==> src/rtl/bsg_clk_gen_pearl_seq_ctrl.sv <==
// Bring-up sequencer for a bank of clock generators: one command walks a channel through
// park, osc reset, program/trigger, settle and select, then pulses a one-cycle response.
module bsg_clk_gen_pearl_seq_ctrl #(
  parameter int unsigned num_clk_p           = 4,
  parameter int unsigned osc_width_p         = 6,
  parameter int unsigned ds_width_p          = 8,
  parameter int unsigned reset_hold_cycles_p = 16,
  parameter int unsigned settle_cycles_p     = 64,
  localparam int unsigned IdW = (num_clk_p > 1) ? $clog2(num_clk_p) : 1
) (
  input  logic                               clk_i,
  input  logic                               reset_n_i,
  input  logic                               output_disable_i,
  input  logic                               cmd_v_i,
  output logic                               cmd_ready_o,
  input  logic [IdW-1:0]                     cmd_id_i,
  input  logic [osc_width_p-1:0]             cmd_osc_i,
  input  logic [ds_width_p-1:0]              cmd_ds_i,
  input  logic [1:0]                         cmd_sel_i,
  output logic                               resp_v_o,
  output logic [IdW-1:0]                     resp_id_o,
  output logic                               resp_err_o,
  output logic                               busy_o,
  output logic [num_clk_p-1:0]               osc_reset_o,
  output logic [num_clk_p-1:0]               osc_trigger_o,
  output logic [num_clk_p*osc_width_p-1:0]   osc_o,
  output logic [num_clk_p*ds_width_p-1:0]    ds_o,
  output logic [num_clk_p*2-1:0]             sel_o
);

  localparam int unsigned CntMax = (reset_hold_cycles_p > settle_cycles_p) ?
                                   reset_hold_cycles_p : settle_cycles_p;
  localparam int unsigned CntW   = (CntMax > 0) ? $clog2(CntMax + 1) : 1;
  localparam logic [CntW-1:0] HoldLoad   = CntW'(reset_hold_cycles_p - 1);
  localparam logic [CntW-1:0] SettleLoad = CntW'(settle_cycles_p - 1);

  // Each state's register updates land on the edge that leaves it; StResp is the pulse cycle.
  typedef enum logic [2:0] {
    StIdle, StPark, StReset, StProgram, StSettle, StSelect, StDone, StResp
  } state_e;

  state_e                           r_state, w_state_next;
  logic                             w_accept, w_id_ok;
  logic [CntW-1:0]                  r_cnt;
  logic [IdW-1:0]                   r_id;
  logic [osc_width_p-1:0]           r_cmd_osc;
  logic [ds_width_p-1:0]            r_cmd_ds;
  logic [1:0]                       r_cmd_sel;
  logic                             r_cmd_err;
  logic [num_clk_p-1:0]             r_osc_reset, r_trigger;
  logic [num_clk_p*osc_width_p-1:0] r_osc;
  logic [num_clk_p*ds_width_p-1:0]  r_ds;
  logic [num_clk_p*2-1:0]           r_sel;
  logic [IdW-1:0]                   r_resp_id;
  logic                             r_resp_err;

  // A power-of-two channel count leaves no unused id codes.
  if ((1 << IdW) == num_clk_p) begin : g_id_full
    assign w_id_ok = 1'b1;
  end else begin : g_id_part
    assign w_id_ok = (32'(cmd_id_i) < num_clk_p);
  end

  assign w_accept = cmd_v_i & cmd_ready_o;

  always_ff @(posedge clk_i) begin
    if (!reset_n_i) begin
      r_state <= StIdle;
    end else begin
      r_state <= w_state_next;
    end
  end

  always_comb begin
    w_state_next = r_state;
    unique case (r_state)
      StIdle:    if (w_accept) w_state_next = w_id_ok ? StPark : StDone;
      StPark:    w_state_next = StReset;
      StReset:   if (r_cnt == '0) w_state_next = StProgram;
      StProgram: w_state_next = StSettle;
      StSettle:  if (r_cnt == '0) w_state_next = StSelect;
      StSelect:  w_state_next = StDone;
      StDone:    w_state_next = StResp;
      StResp:    w_state_next = StIdle;
      default:   w_state_next = StIdle;
    endcase
  end

  always_comb begin
    cmd_ready_o = reset_n_i && (r_state == StIdle);
    busy_o      = (r_state != StIdle);
    resp_v_o    = (r_state == StResp);
    sel_o       = output_disable_i ? '1 : r_sel;
  end

  always_ff @(posedge clk_i) begin
    if (!reset_n_i) begin
      r_cnt       <= '0;
      r_id        <= '0;
      r_cmd_osc   <= '0;
      r_cmd_ds    <= '0;
      r_cmd_sel   <= '0;
      r_cmd_err   <= 1'b0;
      r_osc_reset <= '1;
      r_trigger   <= '0;
      r_osc       <= '0;
      r_ds        <= '0;
      r_sel       <= '1;
      r_resp_id   <= '0;
      r_resp_err  <= 1'b0;
    end else begin
      if (w_accept) begin
        r_id      <= cmd_id_i;
        r_cmd_osc <= cmd_osc_i;
        r_cmd_ds  <= cmd_ds_i;
        r_cmd_sel <= cmd_sel_i;
        r_cmd_err <= !w_id_ok;
      end
      unique case (r_state)
        StPark: begin
          r_cnt <= HoldLoad;
          for (int i = 0; i < num_clk_p; i++) begin
            if (r_id == IdW'(i)) r_sel[2*i +: 2] <= 2'b11;
          end
        end
        StReset: begin
          for (int i = 0; i < num_clk_p; i++) begin
            if (r_id == IdW'(i)) r_osc_reset[i] <= 1'b1;
          end
          if (r_cnt != '0) r_cnt <= r_cnt - CntW'(1);
        end
        StProgram: begin
          r_cnt <= SettleLoad;
          for (int i = 0; i < num_clk_p; i++) begin
            if (r_id == IdW'(i)) begin
              r_osc_reset[i]                     <= 1'b0;
              r_trigger[i]                       <= 1'b1;
              r_osc[i*osc_width_p +: osc_width_p] <= r_cmd_osc;
              r_ds[i*ds_width_p +: ds_width_p]    <= r_cmd_ds;
            end
          end
        end
        StSettle: begin
          r_trigger <= '0;
          if (r_cnt != '0) r_cnt <= r_cnt - CntW'(1);
        end
        StSelect: begin
          for (int i = 0; i < num_clk_p; i++) begin
            if (r_id == IdW'(i)) r_sel[2*i +: 2] <= r_cmd_sel;
          end
        end
        StDone: begin
          r_resp_id  <= r_id;
          r_resp_err <= r_cmd_err;
        end
        default: ;
      endcase
    end
  end

  assign osc_reset_o   = r_osc_reset;
  assign osc_trigger_o = r_trigger;
  assign osc_o         = r_osc;
  assign ds_o          = r_ds;
  assign resp_id_o     = r_resp_id;
  assign resp_err_o    = r_resp_err;

endmodule
==> config.mk <==
export PLATFORM = asap7
export DESIGN_NAME = bsg_clk_gen_pearl_seq_ctrl
export DESIGN_NICKNAME = d
export VERILOG_FILES = /design/src/rtl/bsg_clk_gen_pearl_seq_ctrl.sv
export SDC_FILE = /design/constraint.sdc
export NUM_CORES = 1
export LEC_CHECK = 0
export BUFFER_PORTS_ARGS = -buffer_cell BUFx4_ASAP7_75t_R
export CAP_MARGIN = 10
export CORE_MARGIN = 1
export CORE_UTILIZATION = 40
export CORNER = WC
export CTS_BUF_LIST = BUFx4_ASAP7_75t_R BUFx8_ASAP7_75t_R
export DETAILED_ROUTE_END_ITERATION = 6
export HOLD_SLACK_MARGIN = 2.0
export SETUP_SLACK_MARGIN = 2.0
export SYNTH_ARGS = -nofsm -noshare
export SYNTH_HDL_FRONTEND = slang
export SYNTH_SLANG_ARGS = --single-unit
==> constraint.sdc <==
# times in ps, capacitances in fF
create_clock -name clk_i -period 440 [get_ports clk_i]
set_clock_uncertainty 5 [all_clocks]
set_input_delay 22 -clock clk_i [delete_from_list [all_inputs] [get_ports clk_i]]
set_output_delay 22 -clock clk_i [all_outputs]
set_load 0.5 [all_outputs]
Word level (Yosys, flattened, before mapping)
Cells that the tools add are included.

Register bits after elaboration: 102. Input bits: 22. Output and inout bits: 78. Word-level logic and storage cells: 114.

Add/subtract/negate cells: 1. Eq/ne operators: 30. Muxes and demuxes: 26. Bitwise gates (word level): 1. Reduce and logical (&&, ||, !) cells: 29.

Operators by type and width (number): $ne 2x2->1 const B (19); $reduce_and 3->1 (9); $pmux 3 s8 (1); $pmux 7 s3 (1); $reduce_and 2->1 (9); $mux 2 (8); $pmux 4 s2 (2); $pmux 8 s2 (1); $eq 3x3->1 const B (4); $mux 3 (3); $mux 1 (8); $mux 8 (1); $logic_not 7->1 (1); $mux 7 (1); $reduce_bool 7->1 (1); $sub 7x1->7 const B (1); $eq 3x2->1 const B (2); $reduce_bool 2->1 (3); $reduce_bool 3->1 (2); $eq 2x2->1 const B (2); $eq 3x1->1 const B (1); $logic_not 3->1 (1); $eq 2x1->1 const B (1); $logic_not 2->1 (1); 4 further kinds (4).

Longest topological paths before layout
Gate-level depths: netlist of run 1.

Depth after elaboration: 5. Depth in mapped cells: 8. Mapped depth without buffers: 5.

Least setup slack after synthesis of run 1
OpenSTA, ideal clock, no wires.

Path type: register to register. Start: register r_state[2]. End: register r_osc[3] (netlist: osc_o[3]). Setup time: 26.8 ps. Arrival time: 352.3 ps. Data required time: 408.2 ps. Slack: 55.8 ps. Cell stages (with the launch flop): 8. Path buffers: 3. Clock period less this slack: 384.2 ps. Cells stage by stage: DFFHQNx1 -> BUFx12f -> INVx4 -> OR3x2 -> NOR2x1 -> BUFx3 -> OA211x2 -> BUFx6f.

Longest elaborated chain between the ends: 2.

RTL lines: from (decl) (line 42) `state_e r_state, w_state_next;`; from (signal assigned) (line 68) `r_state <= StIdle;`; from (signal assigned) (line 70) `r_state <= w_state_next;`; $eq 3x2->1 (line 119) `unique case (r_state)`; $reduce_and 2->1 (no source line); to (signal, indexed assignment) (line 138) `r_osc[i*osc_width_p +: osc_width_p] <= r_cmd_osc;`; to (decl) (line 51) `logic [num_clk_p*osc_width_p-1:0] r_osc;`.

Every way passes these cells. A chain may end at the register's enable or synchronous reset.

Worst setup path after layout of run 1
Start: register r_state[2]. End: register r_ds[2] (netlist: ds_o[2]).

Longest elaborated chain between the ends: 2.

RTL lines: $eq 3x2->1 (line 119); $reduce_and 2->1 (no source line); to (signal, indexed assignment) (line 139) `r_ds[i*ds_width_p +: ds_width_p] <= r_cmd_ds;`; to (decl) (line 52) `logic [num_clk_p*ds_width_p-1:0] r_ds;`.

Every way passes these cells.

==> impl_metrics.toml, run 1 <==
[place]
gp_congestion = 0.546
port_buffers = 98
place.detailed.hpwl_um = 973

[global_routing]
gr-usage-all-layers = 0.0758
grt-ovfl-total = 0
grt_pass1_vias = 4404
grt_pass1_wl_um = 2180
grt_max_degree = 80

[synth]
yosys_warnings = 1
yosysUniqueCellTypes = 34
netlist_area_um2 = 68.5
synth.area.top_cells = "DFFHQNx1 43%, OA211x2 11%, BUFx2 7.7%, INVx1 5.9%, NAND2x1 5.9%"
synth_area_leader_cell = "DFFHQNx1"
syn_inst = 552
synth_top_area_frac = 0.434
yosysSeqAreaShare = 0.434
ys_ff_latch = 102
ys.flop_type = "DFFHQNx1"
avgSynthCellArea_um2 = 0.124
synthArstFlopShare = 0
syn_nets = 574

[cts]
cts_buffers = 9
path_clk_slew_ps = 46
cts.sinks = 102
cts_tree = "built"
htreeDepth = 3
clockBufferDepth = 2
root_buffer = "BUFx4"
cts_setup_buffers = 0
insertion_delay_ps = 98

[timing]
slew_violations = 0
rsz0062_at_grt = "false"
final.period_utilization = 0.960
setup-violations-final = 0
finalSetupTns_ps = 0
worst_pin_slew_ps = 134
max_slew_margin = 0.580
fmax_mhz = 2370
final.min_clock_period_ps = 422
hold_violations = 0

[power]
ir_worst_vdd_uv = 2000
total_power_uw = 485
p_leak_nw = 1170
p_per_area_nw_per_um2 = 6170

[floorplan]
io_pins = 100
coreArea_um2 = 169
std_cell_rows = 48
die_area_um2 = 228
die_x_um = 15.1
die_y_um = 15.1
initial_core_util = 0.406

[finish]
diodes = 0
final_nets = 641
drive_above_1_share = 0.436
area_growth_pct = 14.8

[setup_path]
path_cells = "INVx4 > OR3x2 > NOR2x1 > BUFx2 > OA211x2"
cp.required_ps = 511
arrival_ps = 493
path_max_fanout = 12
path_class = "register to register"
critPathMaxStageDelay_ps = 139
worstSetupStartpointType = "register"
cp_slowest_cell = "DFFHQNx1"
cp-end-kind = "register"

[detailed_routing]
drtIter0Drc = 99
wirelength_um = 1410
first_pass_iters = 4
ant_nets = 0
wl_per_cell_um = 1.96
routed_via_density = 6.55
vias = 4715
drc_errors = 0

[min_path]
min_path_type = "primary input to register"

[outcome]
outcome = "finished clean"

[job]
drv_cap = 0
[registers in the layout, summed over array words and instances (netlist names)]
register,flops
r_cmd_ds,8
r_id,2
r_sel,8
r_cnt,7
osc_o,24
osc_reset_o,4
ds_o,32
r_cmd_osc,6
r_state,3
resp_id_o,2
osc_trigger_o,4
r_cmd_sel,2
[where the power goes]
| group | internal, mW | switching, mW | total [mW] | leakage [nW] |
|---|---|---|---|---|
| Sequential | 0.240 | 0.0114 | 0.252 | 272 |
| Combinational | 0.0547 | 0.0634 | 0.119 | 876 |
| Clock | 0.0424 | 0.0719 | 0.114 | 26.2 |
| Total | 0.337 | 0.147 | 0.485 | 1170 |
[per-stage QoR]
stage | cell area [um^2] | utilization | instances | hold slack, ps | setup slack, ps
after global placement | 73.9 | 0.438 | 663 | 67.7 | 27.5
after global routing | 78.6 | 0.466 | 720 | 2.57 | 6.17
after detailed placement | 73.9 | 0.438 | 663 | 67.9 | 19.0
after CTS | 78.4 | 0.465 | 718 | 6.19 | 13.2
after floorplan | 68.5 | - | 552 | 29.7 | 55.8
final | 78.6 | 0.466 | 720 | 9.33 | 17.5
[cell usage in the layout, fill, tap and decap left out]
cell      count
BUFx4       108
DFFHQNx1    101
INVx1        93
OA211x2      62
BUFx2        51
NAND2x1      45
AO21x1       43
AND3x1       24
OR3x1        19
AO21x2       10
OA21x2        8
AO32x1        8
NOR2x1        7
AND2x2        5
INVx2         4
NAND2x2       3
AND2x4        3
OR2x2         3
AND4x1        3
AOI21x1       3
NOR2x2        2
AND5x1        2
BUFx6f        2
NAND3x2       1
INVx4         1
OR3x2         1
AND3x4        1
AND4x2        1
XOR2x1        1
AO221x1       1
OAI21x1       1
XNOR2x2       1
TIELOx1       1
INVx6         1
INVx3         1
INVx5         1
BUFx8         1
DFFHQNx2      1
[layer usage]
layer,up-vias,global-route usage,routed length (um)
M7,-,0,0
M6,0,0,0
M5,0,0.0248,49
M4,66,0.0322,108
M3,255,0.148,662
M2,2519,0.166,586
M1,1875,-,-
[area by class of cell]
type	count	area (um^2)
fillers	898	90.0
repair buffers	151	14.0
inverters	96	4.27
clock inverters	5	0.408
flip-flops and latches	102	29.8
clock buffers	11	1.20
tie cells	1	0.0437
multi-input cells	258	26.1
well taps	96	2.80
[worst max-delay path: cells and delay by family (launching register included)]
family | cells | cell delay, ps
DFF | 1 | 139
AOI/OAI and AO/OA | 1 | 54
and+or+nand+nor | 2 | 99
buffers and inverters | 2 | 98
[logic make-up after synthesis]
logic type	Yosys count	share of synthesized area
AO/OA/AOI/OAI	136	0.210
buffers and inverters	191	0.185
XOR/XNOR	2	0.00489
AND/OR/NAND/NOR	120	0.166
flip-flops	102	0.434
other	1	0.000638
[path summary, 6_finish.rpt]
path	startpoint	endpoint	slack, ps	cells after the start
min	cmd_osc_i[0]	r_cmd_osc[0]$_SDFFE_PN0P_	9	4
min reg2reg	osc_reset_o[3]$_SDFFE_PN1P_	osc_reset_o[3]$_SDFFE_PN1P_	94	2
max	r_state[2]$_SDFFE_PN0P_	ds_o[2]$_SDFFE_PN0P_	18	5
max reg2reg	r_state[2]$_SDFFE_PN0P_	ds_o[2]$_SDFFE_PN0P_	18	5
[cell usage after synthesis, types with 3 or more instances]
cell and instances:
AND2x2 5, AND2x4 3, AND3x1 24, AND4x1 3
AO21x1 43, AO21x2 10, AO32x1 8, AOI21x1 3
BUFx2 72, BUFx3 6, BUFx6f 16, DFFHQNx1 102
INVx1 93, NAND2x1 46, NOR2x1 7, OA211x2 62
OA21x2 8, OR2x2 3, OR3x1 19
[what timing repair did]
| item | 4_1_cts | 5_1_grt |
|---|---|---|
| endpoints found under the hold margin | 28 | 2 |
| resized for setup | 0 | 2 |
| endpoints found under the setup margin | 0 | 9 |
| hold buffers | 39 | 2 |
(Power assumes the default switching activity.)
==> run 2: changes to the inputs <==
--- a/config.mk
+++ b/config.mk
@@ -10,7 +10,7 @@
 export CORE_MARGIN = 1
 export CORE_UTILIZATION = 40
 export CORNER = WC
-export CTS_BUF_LIST = BUFx4_ASAP7_75t_R BUFx8_ASAP7_75t_R
+export CTS_BUF_LIST = BUFx16f_ASAP7_75t_R
 export DETAILED_ROUTE_END_ITERATION = 6
 export HOLD_SLACK_MARGIN = 2.0
 export SETUP_SLACK_MARGIN = 2.0
==> run 2 against run 1 <==
Against the previous run:
- critical endpoint is now ds_o[9]$_SDFFE_PN0P_
- non-clock buffer count down 23
- design area about the same
- wire length down 1.1%
- sequential power grew 2%
- fmax grew 0.58%
- utilization hardly changed
- highest routed layer unchanged
- flip-flop and latch count unchanged
- via count shrank 2.3%
==> impl_metrics.toml, run 2 (synthesis gave the netlist of run 1 again) <==
[place]
place.detailed.hpwl_um = 973
dpl_cell_area_um2 = 73.9
port_buffers = 98
gp_congestion = 0.546

[power]
total_power_uw = 570
power.switching_uw = 158
p_int_uw = 411
clockPowerShare = 0.349
p_leak_nw = 1200
netSwitchingFraction = 0.277
p_seq_frac = 0.448
p_per_area_nw_per_um2 = 7250
ir_worst_vdd_uv = 2710
combPwrFrac = 0.203

[detailed_routing]
drc_errors = 0
first_pass_iters = 4
ant_nets = 0
wirelength_um = 1390
routed_via_density = 6.61
vias = 4608
wl_per_cell_um = 2.00
drtIter0Drc = 138

[setup_path]
cp_slowest_cell = "DFFHQNx1"
path_class = "register to register"
critPathTopFamily = "simple AND/OR/NAND/NOR gates"
cp-end-kind = "register"
critPathMaxStageDelay_ps = 125
worstSetupStartpointType = "register"
crit_buf_inv = 0
path_max_fanout = 20
cp.required_ps = 479
arrival_ps = 459
path_cells = "AND3x4 > NAND2x1 > OA211x2"

[finish]
drive_above_1_share = 0.411
area_growth_pct = 14.8
diodes = 0
stdcell_area_um2 = 78.7
final_nets = 618
layout_common_cells = "101 x DFFHQNx1, 98 x BUFx4, 94 x INVx1, 62 x OA211x2, 46 x NAND2x1"
multiInputGateArea_um2 = 26.1
fin_util = 0.466
fill_cells = 880
seq_area_um2 = 29.8
layout_commonest_cell = "DFFHQNx1"
largest_reg_flops = 32

[job]
drv_cap = 0

[cts]
root_buffer = "BUFx16f"
clockBufferDepth = 2
path_clk_slew_ps = 17
cts_buffers = 9
insertion_delay_ps = 68
cts-resized-gates = 0
cts_tree = "built"
htreeDepth = 3
cts.sinks = 102

[timing]
final.min_clock_period_ps = 420
setup-violations-final = 0
finalSetupTns_ps = 0
slew_violations = 0
final.period_utilization = 0.955
max_slew_margin = 0.426
worst_pin_slew_ps = 184
hold_violations = 0
fmax_mhz = 2380
rsz0062_at_grt = "false"

[global_routing]
grt-ovfl-total = 0
grt_max_degree = 80
gr-usage-all-layers = 0.0750
grt_pass1_vias = 4312
grt_pass1_wl_um = 2160

[floorplan]
coreArea_um2 = 169
io_pins = 100
std_cell_rows = 48
die_y_um = 15.1
die_x_um = 15.1
die_area_um2 = 228
initial_core_util = 0.406

[outcome]
outcome = "finished clean"

[min_path]
min_path_type = "primary input to register"
[run 2: changes by cell type in the layout (fill, tap and decap cells not counted), sizes merged]
cell	before	now
INV	101	103
BUF	162	137
[run 2: metrics by stage]
step | cells | hold slack (ps) | setup WS, ps
after floorplan | 552 | 29.7 | 55.8
after detailed placement | 663 | 67.9 | 19.0
final | 697 | 6.82 | 20.0
after CTS | 697 | 5.98 | 20.5
after global routing | 697 | 7.00 | 6.56
after global placement | 663 | 67.7 | 27.5
[run 2: final timing paths]
| path | slack, ps | depth (start not counted) | to | startpoint |
|---|---|---|---|---|
| hold / removal | 7 | 2 | osc_reset_o[3]$_SDFFE_PN1P_ | reset_n_i |
| setup / recovery | 20 | 3 | ds_o[9]$_SDFFE_PN0P_ | r_state[2]$_SDFFE_PN0P_ |
| hold reg to reg | 93 | 2 | osc_reset_o[3]$_SDFFE_PN1P_ | osc_reset_o[3]$_SDFFE_PN1P_ |
| setup reg to reg | 20 | 3 | ds_o[9]$_SDFFE_PN0P_ | r_state[2]$_SDFFE_PN0P_ |
[run 2: cell type report]
cell class	instances	share of cell area
clock inverter	7	0.00649
tap	96	0.0356
clock buffer	9	0.0367
inverter	96	0.0543
tie	1	0.000556
multi-input combinational	258	0.332
sequential	102	0.378
timing repair buffer	128	0.156
[run 2: power groups by stage]
stage               sequential (mW)  combinational (mW)  clock, mW
detailed placement            0.262               0.114          0
global route                  0.256               0.122      0.207
CTS                           0.256               0.116      0.201
floorplan                     0.259               0.106          0
finish                        0.256               0.116      0.199
global placement              0.262               0.113          0
[run 2: repair_timing]
item / CTS / global route
hold buffers: 18 / 0
hold endpoints to repair: 18 / 0
setup buffers: 0 / 0
[run 2: worst register-to-register path: stages, from the launching register on]
cell	delay [ps]
DFFHQNx1	125
AND3x4	92
NAND2x1	101
OA211x2	74
[run 2: routing by layer]
layer	GRT usage	up-vias	wire length, um
M1	-	1829	-
M4	0.0329	59	108
M7	0	-	0
M6	0	0	0
M3	0.145	240	653
M5	0.0241	0	50
M2	0.164	2480	581
==> run 3: changes to the inputs <==
--- a/config.mk
+++ b/config.mk
@@ -7,12 +7,15 @@
 export LEC_CHECK = 0
 export BUFFER_PORTS_ARGS = -buffer_cell BUFx4_ASAP7_75t_R
 export CAP_MARGIN = 10
+export CELL_PAD_IN_SITES_DETAIL_PLACEMENT = 0
+export CELL_PAD_IN_SITES_GLOBAL_PLACEMENT = 1
 export CORE_MARGIN = 1
 export CORE_UTILIZATION = 40
 export CORNER = WC
 export CTS_BUF_LIST = BUFx16f_ASAP7_75t_R
 export DETAILED_ROUTE_END_ITERATION = 6
 export HOLD_SLACK_MARGIN = 2.0
+export PLACE_DENSITY_LB_ADDON = 0.1
 export SETUP_SLACK_MARGIN = 2.0
 export SYNTH_ARGS = -nofsm -noshare
 export SYNTH_HDL_FRONTEND = slang
==> constraint.sdc (replaced) <==
# times in ps, capacitances in fF
create_clock -name clk_i -period 440 [get_ports clk_i]
set_clock_uncertainty 5 [all_clocks]
set_input_delay 22 -clock clk_i [delete_from_list [all_inputs] [get_ports clk_i]]
set_output_delay 22 -clock clk_i [all_outputs]
set_load 1 [all_outputs]
==> run 3 against run 2 <==
Against the previous run:
- register-to-register slack about the same
- flip-flop and latch count unchanged
- critical path depth increased by 3
- clock power decreased by 4%
- sequential share of layout area about the same
- hold slack improved by 16 ps
- fmax about the same
- via count decreased by 0.33%
- wire length increased by 3.0%
- largest cell class unchanged
==> impl_metrics.toml, run 3 (synthesis gave the netlist of run 1 again) <==
[finish]
diodes = 0
layout_commonest_cell = "DFFHQNx1"
drive_above_1_share = 0.410
final_nets = 621
area_growth_pct = 14.7
layout_common_cells = "101 x DFFHQNx1, 98 x BUFx4, 95 x INVx1, 62 x OA211x2, 46 x NAND2x1"
fin_util = 0.466
stdcell_area_um2 = 78.6
fin_cells = 698
largest_reg_flops = 32

[cts]
clockBufferDepth = 2
cts_tree = "built"
cts-resized-gates = 0
path_clk_slew_ps = 17
cts.sinks = 102
cts_buffers = 9
insertion_delay_ps = 66
htreeDepth = 3
root_buffer = "BUFx16f"

[floorplan]
coreArea_um2 = 169
initial_core_util = 0.406
std_cell_rows = 48
io_pins = 100
die_y_um = 15.1
die_x_um = 15.1
die_area_um2 = 228

[setup_path]
cp-end-kind = "register"
rr_startpoint = "r_state[2]$_SDFFE_PN0P_"
path_max_fanout = 6
path_cells = "BUFx2 > XOR2x1 > NAND2x1 > OR2x2 > OR3x1 > OA211x2"
r2r_end = "r_cnt[2]$_SDFFE_PN0P_"
critPathLaunch = "r_state[2]$_SDFFE_PN0P_"
path_class = "register to register"
arrival_ps = 472
worstSetupStartpointType = "register"
crit_buf_inv = 1
crit_cells = 6
endpoint = "r_cnt[2]$_SDFFE_PN0P_"
critPathMaxStageDelay_ps = 124
cp_slowest_cell = "DFFHQNx1"
r2r_cells = 6
critPathTopFamily = "simple AND/OR/NAND/NOR gates"
regToRegSetupSlack_ps = 20
cp.required_ps = 492

[global_routing]
grt_pass1_wl_um = 2250
grt_max_degree = 41
gr-usage-all-layers = 0.0786
grt-ovfl-total = 0
m4_usage = 0.0271
grt_pass1_vias = 4314
grt_use_m3 = 0.151
m2_usage = 0.177
grt_busiest_layer = "M2"

[detailed_routing]
drc_errors = 0
routed_via_density = 6.58
ant_nets = 0
drtIter0Drc = 122
wirelength_um = 1440
wl_per_cell_um = 2.06
vias = 4593
first_pass_iters = 4

[timing]
finalSetupTns_ps = 0
rsz0062_at_grt = "false"
max_slew_margin = 0.488
worst_pin_slew_ps = 164
final.period_utilization = 0.955
final.min_clock_period_ps = 420
hold_violations = 0
hold_ws_ps = 22.7
slew_violations = 0
fmax_mhz = 2380
setup-violations-final = 0

[outcome]
outcome = "finished clean"

[place]
port_buffers = 98
gp_congestion = 0.544
placed_cells = 666
dpl_cell_area_um2 = 74.1
place.detailed.hpwl_um = 1010

[power]
p_per_area_nw_per_um2 = 7190
p_leak_nw = 1200
ir_worst_vdd_uv = 1900

[job]
drv_cap = 0

[min_path]
min_path_type = "primary input to register"
run 3: final cells by class:
cell class	instances	area [um^2]
clock inverters	5	0.262
clock buffers	9	2.89
repair buffers	131	12.5
multi-input cells	258	26.1
tie cells	1	0.0437
flip-flops and latches	102	29.8
well taps	96	2.80
fillers	915	90.1
inverters	96	4.27
run 3: how the worst min path moves through the flow:
stage | startpoint | end | slack, ps | cells after the start
2_1_floorplan | cmd_ds_i[4] | r_cmd_ds[4]$_SDFFE_PN0P_ | 30 | 1
3_3_place_gp | cmd_osc_i[0] | r_cmd_osc[0]$_SDFFE_PN0P_ | 68 | 2
3_5_place_dp | cmd_ds_i[5] | r_cmd_ds[5]$_SDFFE_PN0P_ | 68 | 2
4_1_cts | cmd_ds_i[5] | r_cmd_ds[5]$_SDFFE_PN0P_ | 21 | 3
5_1_grt | cmd_osc_i[0] | r_cmd_osc[0]$_SDFFE_PN0P_ | 20 | 3
6_report | cmd_osc_i[0] | r_cmd_osc[0]$_SDFFE_PN0P_ | 23 | 3
run 3: what timing repair did:
| action | CTS | global route |
|---|---|---|
| setup buffers | 0 | 0 |
| hold buffers | 18 | 0 |
| setup endpoints to repair | 0 | 0 |
| endpoints found under the hold margin | 18 | 0 |
run 3: metal layers:
| metal | wire length [um] | share of wire | up-vias |
|---|---|---|---|
| M7 | 0 | 0 | - |
| M6 | 0 | 0 | 0 |
| M5 | 53 | 0.037 | 0 |
| M4 | 102 | 0.071 | 64 |
| M3 | 683 | 0.48 | 230 |
| M2 | 597 | 0.42 | 2467 |
| M1 | - | - | 1832 |
run 3: stage by stage:
stage               setup slack (ps)  power [mW]
floorplan                       55.8       0.366
global placement                30.6       0.377
detailed placement              24.4       0.378
CTS                             19.3       0.567
global route                    5.87       0.581
finish                          19.9       0.565
run 3: worst min-delay path: cells and delay by family:
| family | cells | cell delay, ps |
|---|---|---|
| buffers and inverters | 2 | 59 |
| AOI/OAI and AO/OA | 1 | 31 |
run 3: report_power, final:
part | internal (mW) | switching, mW
clock network | 0.112 | 0.0795
logic | 0.0524 | 0.0633
registers | 0.244 | 0.0125
